[src/rtl/dadda_mac_pipe.sv]
// Three-stage pipelined unsigned multiply-add (A*B+M) built on a Dadda reduction tree.
// Define DADDA_ACC_EN to add the running accumulator (acc_clr / ACC ports).
module dadda_mac_pipe #(
  parameter int WIDTH = 8,
  parameter int ACC_W = 2*WIDTH+8
) (
  input  logic                 clk,
  input  logic                 rst,
  input  logic                 in_valid,
  output logic                 in_ready,
  input  logic [WIDTH-1:0]     A,
  input  logic [WIDTH-1:0]     B,
  input  logic [2*WIDTH-1:0]   M,
  output logic                 out_valid,
  input  logic                 out_ready,
  output logic [2*WIDTH:0]     RES
`ifdef DADDA_ACC_EN
  ,
  input  logic                 acc_clr,
  output logic [ACC_W-1:0]     ACC
`endif
);

  localparam int unsigned NC   = 2*WIDTH+1;
  localparam int unsigned MAXH = WIDTH;
  localparam int unsigned CI   = $clog2(NC);
  localparam int unsigned HI   = $clog2(MAXH);
  localparam int unsigned WI   = $clog2(WIDTH);

  if (WIDTH < 4 || WIDTH > 32 || ACC_W < 2*WIDTH+1) begin : g_param_chk
    $error("dadda_mac_pipe: illegal WIDTH/ACC_W");
  end

  // Bit matrix indexed [column][slot]; heights track occupied slots per column.
  typedef logic [NC-1:0][MAXH-1:0] mat_t;
  typedef int unsigned hgt_t [NC];

  function automatic int unsigned dseq(input int unsigned s);
    int unsigned d;
    d = 2;
    for (int unsigned i = 0; i < s; i++) d = (d * 3) / 2;
    return d;
  endfunction

  function automatic void pp_gen(input logic [WIDTH-1:0] a, input logic [WIDTH-1:0] b,
                                 output mat_t mo, output hgt_t ho);
    int unsigned c;
    mo = '0;
    ho = '{default: 0};
    for (int unsigned i = 0; i < WIDTH; i++) begin
      for (int unsigned j = 0; j < WIDTH; j++) begin
        c = i + j;
        mo[CI'(c)][HI'(ho[CI'(c)])] = a[WI'(i)] & b[WI'(j)];
        ho[CI'(c)] = ho[CI'(c)] + 1;
      end
    end
  endfunction

  // One Dadda stage: per column, apply just enough half/full adders (carries from the
  // previous column counted first) to bring the height down to d, then pass the rest through.
  function automatic void dadda_step(input mat_t mi, input hgt_t hi, input int unsigned d,
                                     output mat_t mo, output hgt_t ho);
    int unsigned rem, rd;
    logic x, y, z, s, cy;
    mo = '0;
    ho = '{default: 0};
    for (int unsigned c = 0; c < NC; c++) begin
      rem = hi[CI'(c)];
      rd  = 0;
      for (int unsigned k = 0; k < MAXH; k++) begin
        if (rem + ho[CI'(c)] > d) begin
          x = mi[CI'(c)][HI'(rd)];
          y = mi[CI'(c)][HI'(rd+1)];
          if (rem + ho[CI'(c)] == d + 1) begin
            s   = x ^ y;
            cy  = x & y;
            rd  = rd + 2;
            rem = rem - 2;
          end else begin
            z   = mi[CI'(c)][HI'(rd+2)];
            s   = x ^ y ^ z;
            cy  = (x & y) | (x & z) | (y & z);
            rd  = rd + 3;
            rem = rem - 3;
          end
          mo[CI'(c)][HI'(ho[CI'(c)])] = s;
          ho[CI'(c)] = ho[CI'(c)] + 1;
          if (c + 1 < NC) begin
            mo[CI'(c+1)][HI'(ho[CI'(c+1)])] = cy;
            ho[CI'(c+1)] = ho[CI'(c+1)] + 1;
          end
        end
      end
      for (int unsigned k = 0; k < MAXH; k++) begin
        if (k < rem) begin
          mo[CI'(c)][HI'(ho[CI'(c)])] = mi[CI'(c)][HI'(rd+k)];
          ho[CI'(c)] = ho[CI'(c)] + 1;
        end
      end
    end
  endfunction

  logic              v1_q, v2_q, v3_q;
  logic [NC-1:0]     s1_r0_d, s1_r1_d, s1_r2_d;
  logic [NC-1:0]     s1_r0_q, s1_r1_q, s1_r2_q;
  logic [2*WIDTH-1:0] m1_q, m2_q;
  logic [NC-1:0]     s2_sum_d, s2_cry_d;
  logic [NC-1:0]     s2_sum_q, s2_cry_q;
  logic [NC-1:0]     res_d, res_q;
  logic              stall;

  assign stall     = v3_q && !out_ready;
  assign in_ready  = !stall;
  assign out_valid = v3_q;
  assign RES       = res_q;

  always_comb begin : s1_reduce
    mat_t cm, nm;
    hgt_t ch, nh;
    nm = '0;
    nh = '{default: 0};
    pp_gen(A, B, cm, ch);
    for (int unsigned s = 8; s >= 1; s--) begin
      if (dseq(s) >= 3 && dseq(s) < MAXH) begin
        dadda_step(cm, ch, dseq(s), nm, nh);
        cm = nm;
        ch = nh;
      end
    end
    s1_r0_d = '0;
    s1_r1_d = '0;
    s1_r2_d = '0;
    for (int unsigned c = 0; c < NC; c++) begin
      s1_r0_d[CI'(c)] = cm[CI'(c)][0];
      s1_r1_d[CI'(c)] = cm[CI'(c)][1];
      s1_r2_d[CI'(c)] = cm[CI'(c)][2];
    end
  end

  // Final height-3 -> 2 Dadda stage is one full adder per column.
  always_comb begin
    s2_sum_d = s1_r0_q ^ s1_r1_q ^ s1_r2_q;
    s2_cry_d = ((s1_r0_q & s1_r1_q) | (s1_r0_q & s1_r2_q) | (s1_r1_q & s1_r2_q)) << 1;
  end

  always_comb begin
    res_d = s2_sum_q + s2_cry_q + {1'b0, m2_q};
  end

  always_ff @(posedge clk) begin
    if (rst) begin
      v1_q  <= 1'b0;
      v2_q  <= 1'b0;
      v3_q  <= 1'b0;
      res_q <= '0;
    end else if (!stall) begin
      v1_q     <= in_valid;
      v2_q     <= v1_q;
      v3_q     <= v2_q;
      s1_r0_q  <= s1_r0_d;
      s1_r1_q  <= s1_r1_d;
      s1_r2_q  <= s1_r2_d;
      m1_q     <= M;
      s2_sum_q <= s2_sum_d;
      s2_cry_q <= s2_cry_d;
      m2_q     <= m1_q;
      res_q    <= res_d;
    end
  end

`ifdef DADDA_ACC_EN
  logic             xfer;
  logic [ACC_W-1:0] acc_d, acc_q;

  assign xfer = v3_q && out_ready;
  assign ACC  = acc_q;

  always_comb begin
    acc_d = acc_q;
    if (xfer) acc_d = acc_clr ? ACC_W'(res_q) : acc_q + ACC_W'(res_q);
    else if (acc_clr) acc_d = '0;
  end

  always_ff @(posedge clk) begin
    if (rst) acc_q <= '0;
    else     acc_q <= acc_d;
  end
`endif

endmodule

[config.mk]
export PLATFORM = asap7
export DESIGN_NAME = dadda_mac_pipe
export DESIGN_NICKNAME = d
export VERILOG_FILES = /design/src/rtl/dadda_mac_pipe.sv
export SDC_FILE = /design/constraint.sdc
export NUM_CORES = 1
export LEC_CHECK = 0
export CAP_MARGIN = 0
export CORE_ASPECT_RATIO = 1.75
export CORE_UTILIZATION = 50
export CORNER = BC
export DETAILED_ROUTE_END_ITERATION = 7
export DONT_BUFFER_PORTS = 1
export PLACE_DENSITY = 0.7
export SYNTH_ARGS = -nofsm -noshare
export SYNTH_HDL_FRONTEND = slang
export SYNTH_SLANG_ARGS = --single-unit
export TNS_END_PERCENT = 30
[constraint.sdc]
# times in ps, capacitances in fF
create_clock -name clk -period 340 [get_ports clk]
set_input_delay 17 -clock clk [delete_from_list [all_inputs] [get_ports clk]]
set_output_delay 17 -clock clk [all_outputs]
set_load 2 [all_outputs]
==> flow_summary.toml, run 1 <==
[synth]
syn_nets = 843
yosysSeqAreaShare = 0.360
netlist_instances = 762
yosysUniqueCellTypes = 37
synth.avg_cell_area_um2 = 0.127
yosys_warnings = 1
netlist_area_um2 = 97.1
ys_seq_elements = 120

[setup_path]
path_delay_family = "adder cells"
cp.required_ps = 397
crit_top_cell = "FAx1"
slowest_stage = "FAx1"
max_stage_delay_ps = 65
worst-path-buf-inv = 0
rr_worst_depth = 9
endpoint_kind = "flip-flop"
path_depth = 9
crit_type = "reg2reg"
arrival_ps = 364
crit_chain = "FAx1 > AND2x2 > FAx1 > MAJx2 > OAI21x1 > AO221x1 > AO32x2 > AO21x1 > AO221x2"
path_max_fanout = 3
startpoint_type = "flip-flop"

[worst_hold_path]
hold_class = "in2reg"
min_path_cells = 4

[global_routing]
grt_pass1_wl_mm = 2.90
grt_use_total = 0.0889
grt_max_degree = 55
grt_pass1_vias = 6356
gr-total-overflow = 0

[clock_tree]
tritoncts = "built"
postCtsResizedCells = 0
root_buffer = "BUFx4"
cts.htree.levels = 4
clock_sinks = 120
clkTransAtPathRegs_ps = 10
cts_buffer_depth = 2
cts_setup_buffers = 0
clk_latency_ps = 61
cts_buffers = 17

[power_and_ir_drop]
leakagePower_uw = 0.0719
power_density_mw_per_mm2 = 23200
max-vdd-ir-drop_v = 0.00985

[finish]
n_fill_cell = 1000
final_util = 0.595
synthToLayoutAreaGrowth_pct = 16.1
n_antenna_cell = 0
nets = 951
drive_gt1_frac = 0.398

[floorplanning]
core.rowCount = 67
core_area_um2 = 190
dieArea_um2 = 256
die_x_um = 12.5
fp.dieH_um = 20.4
start_util = 0.513
io_pins = 55

[drt]
drt_iter0_drc = 137
routed.top_layer = "M5"
drt-m2-wl_um = 575
vias = 6271
wirelength_mm = 1.75
route.m3.wl_um = 998
routedWlPerCell_um = 1.72
vias_per_cell = 6.18
first_pass_iters = 3
m4_length_um = 108
ant_nets = 0
drc = 0

[placement]
gp_congestion = 0.550
numPortBuffers = 0
dpl.hpwl_mm = 1.19

[sta]
period_needed_ps = 306
max_freq_mhz = 3270
rsz0062_at_grt = "no"
slew_viol_final = 0
hold_viol_final = 0
period_share = 0.900
maxSlewHeadroom = 0.568
timing_worst_slew_pin_value_ps = 138
tns_ps = 0
setup_viol = 0
fin_skew_ps = 3.13

[status]
status = "finished clean"

[job]
cap_violations = 0
## cell usage after synthesis (all sizes together)
master | instances | area share
AOI22 | 2 | 0.0030
OAI21 | 6 | 0.0072
AOI211 | 2 | 0.0036
OA211 | 14 | 0.017
NAND2 | 84 | 0.076
AND5 | 1 | 0.0012
AND3 | 35 | 0.032
OA222 | 2 | 0.0036
OA21 | 59 | 0.062
AO221 | 3 | 0.0047
DFFHQN | 120 | 0.36
OA31 | 4 | 0.0090
OR2 | 9 | 0.0081
BUF | 45 | 0.034
NAND3 | 1 | 0.0017
NOR3 | 1 | 0.0017
OR3 | 4 | 0.0036
AO22 | 2 | 0.0027
AND4 | 5 | 0.0054
NOR2 | 32 | 0.029
INV | 121 | 0.055
AOI21 | 9 | 0.011
XNOR2 | 20 | 0.033
FA | 45 | 0.095
MAJ | 11 | 0.015
XOR2 | 14 | 0.024
AO32 | 5 | 0.0062
AO21 | 53 | 0.048
AND2 | 51 | 0.046
AO31 | 1 | 0.0024
AO222 | 1 | 0.0018
## metrics by stage
| step | cells | instance area, µm² | total power, µW | hold WS, ps | setup slack (ps) |
|---|---|---|---|---|---|
| after floorplan | 762 | 97.1 | 1910 | 20.6 | 52.1 |
| after CTS | 1014 | 113 | 2620 | 0.484 | 32.6 |
| after global routing | 1014 | 113 | 2690 | 0.312 | 22.8 |
| final | 1014 | 113 | 2610 | 2.42 | 33.8 |
| after global placement | 858 | 98.5 | 1960 | 13.0 | 42.8 |
| after detailed placement | 858 | 98.5 | 1980 | 12.9 | 29.5 |
## placed cells by master, fill, tap and decap left out, types with 2 or more instances in the layout
cell      count
AND2x2       50
AND3x1       35
AND4x1        4
AO21x1       53
AO221x1       2
AO22x1        2
AO32x1        4
AOI211x1      2
AOI21x1       9
AOI22x1       2
BUFx10       16
BUFx12        2
BUFx2       128
BUFx3         5
BUFx4f        2
BUFx6f        2
DFFHQNx1    120
FAx1         45
INVx1       120
INVx3         6
MAJx2        11
NAND2x1      84
NOR2x1       32
OA211x2      14
OA21x2       59
OA222x2       2
OA31x2        4
OAI21x1       6
OR2x2         9
OR3x1         4
XNOR2x2      20
XOR2x1        3
XOR2x2       11
## path summary, 6_finish.rpt
check                                  from           to  slack, ps
worst max register to register  s2_sum_q[2]      RES[14]         34
worst min-delay path                   B[0]   s1_r2_q[7]          2
worst max-delay path            s2_sum_q[2]      RES[14]         34
worst min register to register  s2_cry_q[2]  s2_cry_q[2]         40
## report_power, final
group	switching (µW)	leakage [µW]	total, µW	internal [µW]
combinational	589	0.0487	1250	658
sequential	48.2	0.0185	765	717
clock	217	0.00463	599	382
total	854	0.0719	2610	1760
## worst reg2reg max path, delay by kind of cell (launching register included)
family / cells / stage delay [ps]
AO/OA/AOI/OAI: 5 / 114
adder cells (fa/ha/maj): 3 / 113
flip-flops: 1 / 47
AND/OR/NAND/NOR: 1 / 29
## per-layer routing
| metal | track usage | up-vias |
|---|---|---|
| M7 | 0 | - |
| M6 | 0 | 0 |
| M3 | 0.206 | 226 |
| M4 | 0.0262 | 55 |
| M2 | 0.165 | 3461 |
| M1 | - | 2529 |
| M5 | 0.0311 | 0 |
## flip-flops by register name (all words and copies together) (netlist names)
signal and count:
RES 17, m1_q 16, m2_q 16, s1_r0_q 15
s2_sum_q 15, s1_r1_q 13, s2_cry_q 13, s1_r2_q 12
out_valid 1, v1_q 1, v2_q 1
## cells by family (layout without fill, tap and decap cells)
logic type	after synthesis	in the layout	synth area share
AO/OA/AOI/OAI	163	163	0.181
XOR/XNOR	34	34	0.0566
adder cells (fa/ha/maj)	56	56	0.109
buffers and inverters	166	284	0.0888
flip-flops	120	120	0.360
AND/OR/NAND/NOR	223	223	0.204
## cell type report
type	instances	area, µm²	area share
Multi-Input combinational cell	476	53.6	0.475
Sequential cell	120	35.0	0.310
Timing Repair Buffer	134	9.99	0.0885
Inverter	121	5.31	0.0471
Clock buffer	23	4.58	0.0406
Tap cell	134	3.91	0.0346
Clock inverter	6	0.437	0.00388
## timing repair
item / in CTS / in global routing
endpoints found under the hold margin: 56 / 0
hold buffers: 127 / 0
endpoints found under the setup margin: 0 / 0
(Power assumes the default switching activity.)
==> run 2: changes to the inputs <==
--- a/config.mk
+++ b/config.mk
@@ -5,8 +5,10 @@
 export SDC_FILE = /design/constraint.sdc
 export NUM_CORES = 1
 export LEC_CHECK = 0
+export ABC_AREA = 1
 export CAP_MARGIN = 0
 export CORE_ASPECT_RATIO = 1.75
+export CORE_MARGIN = 1.5
 export CORE_UTILIZATION = 50
 export CORNER = BC
 export DETAILED_ROUTE_END_ITERATION = 7
==> run 2 against run 1 <==
Effect of this change: utilization up 0.18 points; global-route usage down 1.4 points; cell count up 4.2%; non-clock buffer count up 5; largest cell class unchanged; largest power group unchanged.
==> flow_summary.toml, run 2 <==
[synth]
ys.flop_type = "DFFHQNx1"
syn_nets = 871
netlist_area_um2 = 98.2
yosysUniqueCellTypes = 31
synth_top_area_frac = 0.356
async_flop_share = 0
ys_seq_elements = 120
synth_common_cells = "128 x INVx1, 121 x AO21x1, 120 x DFFHQNx1"
netlist_instances = 790
synthTopCellsByArea = "DFFHQNx1 36%, AO21x1 11%, NOR2x1 9.6%"
yosysMostFrequentCell = "INVx1"
synth_top_area_cell = "DFFHQNx1"
yosys_warnings = 1
synth.avg_cell_area_um2 = 0.124
yosysSeqAreaShare = 0.356

[clock_tree]
postCtsResizedCells = 0
clk_latency_ps = 61
root_buffer = "BUFx4"
clkTransAtPathRegs_ps = 11
cts_setup_buffers = 0
cts_hold_buf = 133
cts_buffer_depth = 2
cts.htree.levels = 4
cts_buffers = 17
clock_sinks = 120
tritoncts = "built"

[floorplanning]
core_area_um2 = 193
start_util = 0.508
die_x_um = 13.6
io_pins = 55
core.rowCount = 68
fp.dieH_um = 21.5
dieArea_um2 = 293

[global_routing]
grt_max_degree = 78
grt_pass1_vias = 6285
gr-total-overflow = 0
grt_use_total = 0.0753
grt_pass1_wl_mm = 2.88

[finish]
drive_gt1_frac = 0.299
n_antenna_cell = 0
most-common-layout-cells = "138 x BUFx2, 128 x INVx1, 121 x AO21x1"
nets = 989
stdcell_area_um2 = 115
synthToLayoutAreaGrowth_pct = 17.5
final_common_cell = "BUFx2"
largest_register_ffs = 17

[drt]
ant_nets = 0
drt_iter0_drc = 129
routedWlPerCell_um = 1.63
first_pass_iters = 4
wirelength_mm = 1.72
drc = 0
vias = 6274
vias_per_cell = 5.94

[setup_path]
startpoint_type = "flip-flop"
cp.required_ps = 392
endpoint_kind = "flip-flop"
path_max_fanout = 77
arrival_ps = 337
crit_type = "reg2reg"

[placement]
dp_slack_ps = 65.9
dpl.hpwl_mm = 1.23
numPortBuffers = 0
placed_cell_area_um2 = 99.5
gp_congestion = 0.530

[sta]
period_share = 0.838
rsz0062_at_grt = "no"
slew_viol_final = 0
setup_ws_ps = 55.1
tns_ps = 0
setup_viol = 0
max_freq_mhz = 3510
maxSlewHeadroom = 0.293
period_needed_ps = 285
timing_worst_slew_pin_value_ps = 226
fin_skew_ps = 4.06
hold_viol_final = 0

[power_and_ir_drop]
leakagePower_uw = 0.0715
power_density_mw_per_mm2 = 23100
max-vdd-ir-drop_v = 0.00853

[worst_hold_path]
hold_class = "in2reg"

[job]
cap_violations = 0

[status]
status = "finished clean"
run 2: routing by layer:
metal	wire length (µm)	GRT usage	vias up
M7	0	0	-
M6	0	0	0
M5	65	0.0274	0
M4	93	0.0184	39
M3	974	0.175	228
M2	584	0.141	3432
M1	-	-	2575
run 2: stage by stage:
stage | std cells | power (µW) | util | hold WS (ps)
2_1_floorplan | 790 | 1850 | - | 20.6
3_3_place_gp | 891 | 1900 | 0.515 | 20.7
3_5_place_dp | 891 | 1920 | 0.515 | 20.9
4_1_cts | 1056 | 2680 | 0.597 | 0.0584
5_1_grt | 1057 | 2750 | 0.597 | 0.615
6_report | 1057 | 2660 | 0.597 | 1.99
run 2: worst paths after layout:
path / from / to / slack (ps) / cells past startpoint
worst max-delay path: out_valid / s1_r1_q[13] / 55 / 7
worst min-delay path: A[4] / s1_r2_q[6] / 2 / 4
worst max register to register: out_valid / s1_r1_q[13] / 55 / 7
worst min register to register: m1_q[2] / m2_q[2] / 34 / 1
run 2: final cells by class:
cell class | instances | area (µm²)
clock buffer | 26 | 5.64
timing repair buffer | 139 | 10.3
multi-input combinational | 497 | 54.1
fill | 1027 | 77.9
sequential | 120 | 35.0
tap | 136 | 3.97
inverter | 133 | 5.92
clock inverter | 6 | 0.510
run 2: power breakdown:
group | total (µW) | switching (µW) | leakage [µW] | internal [µW]
clock | 714 | 235 | 0.00581 | 479
combinational | 1190 | 662 | 0.0467 | 531
sequential | 758 | 47.6 | 0.0190 | 710
run 2: cells by family (layout without fill, tap and decap cells):
family | count (synthesis) | count (layout) | share of synthesized area
buf+inv | 173 | 304 | 0.0932
fa+ha+maj | 45 | 45 | 0.0935
flops | 120 | 120 | 0.356
simple gates | 218 | 218 | 0.202
compound gates | 200 | 200 | 0.198
xor+xnor | 34 | 34 | 0.0567
run 2: critical path, cell delays in order (launching register included):
cell and delay, ps:
DFFHQNx1 44, NOR2x2 39, NOR2x2 21, BUFx6f 24, AND3x1 39, BUFx2 14, AO21x1 10, BUFx2 13
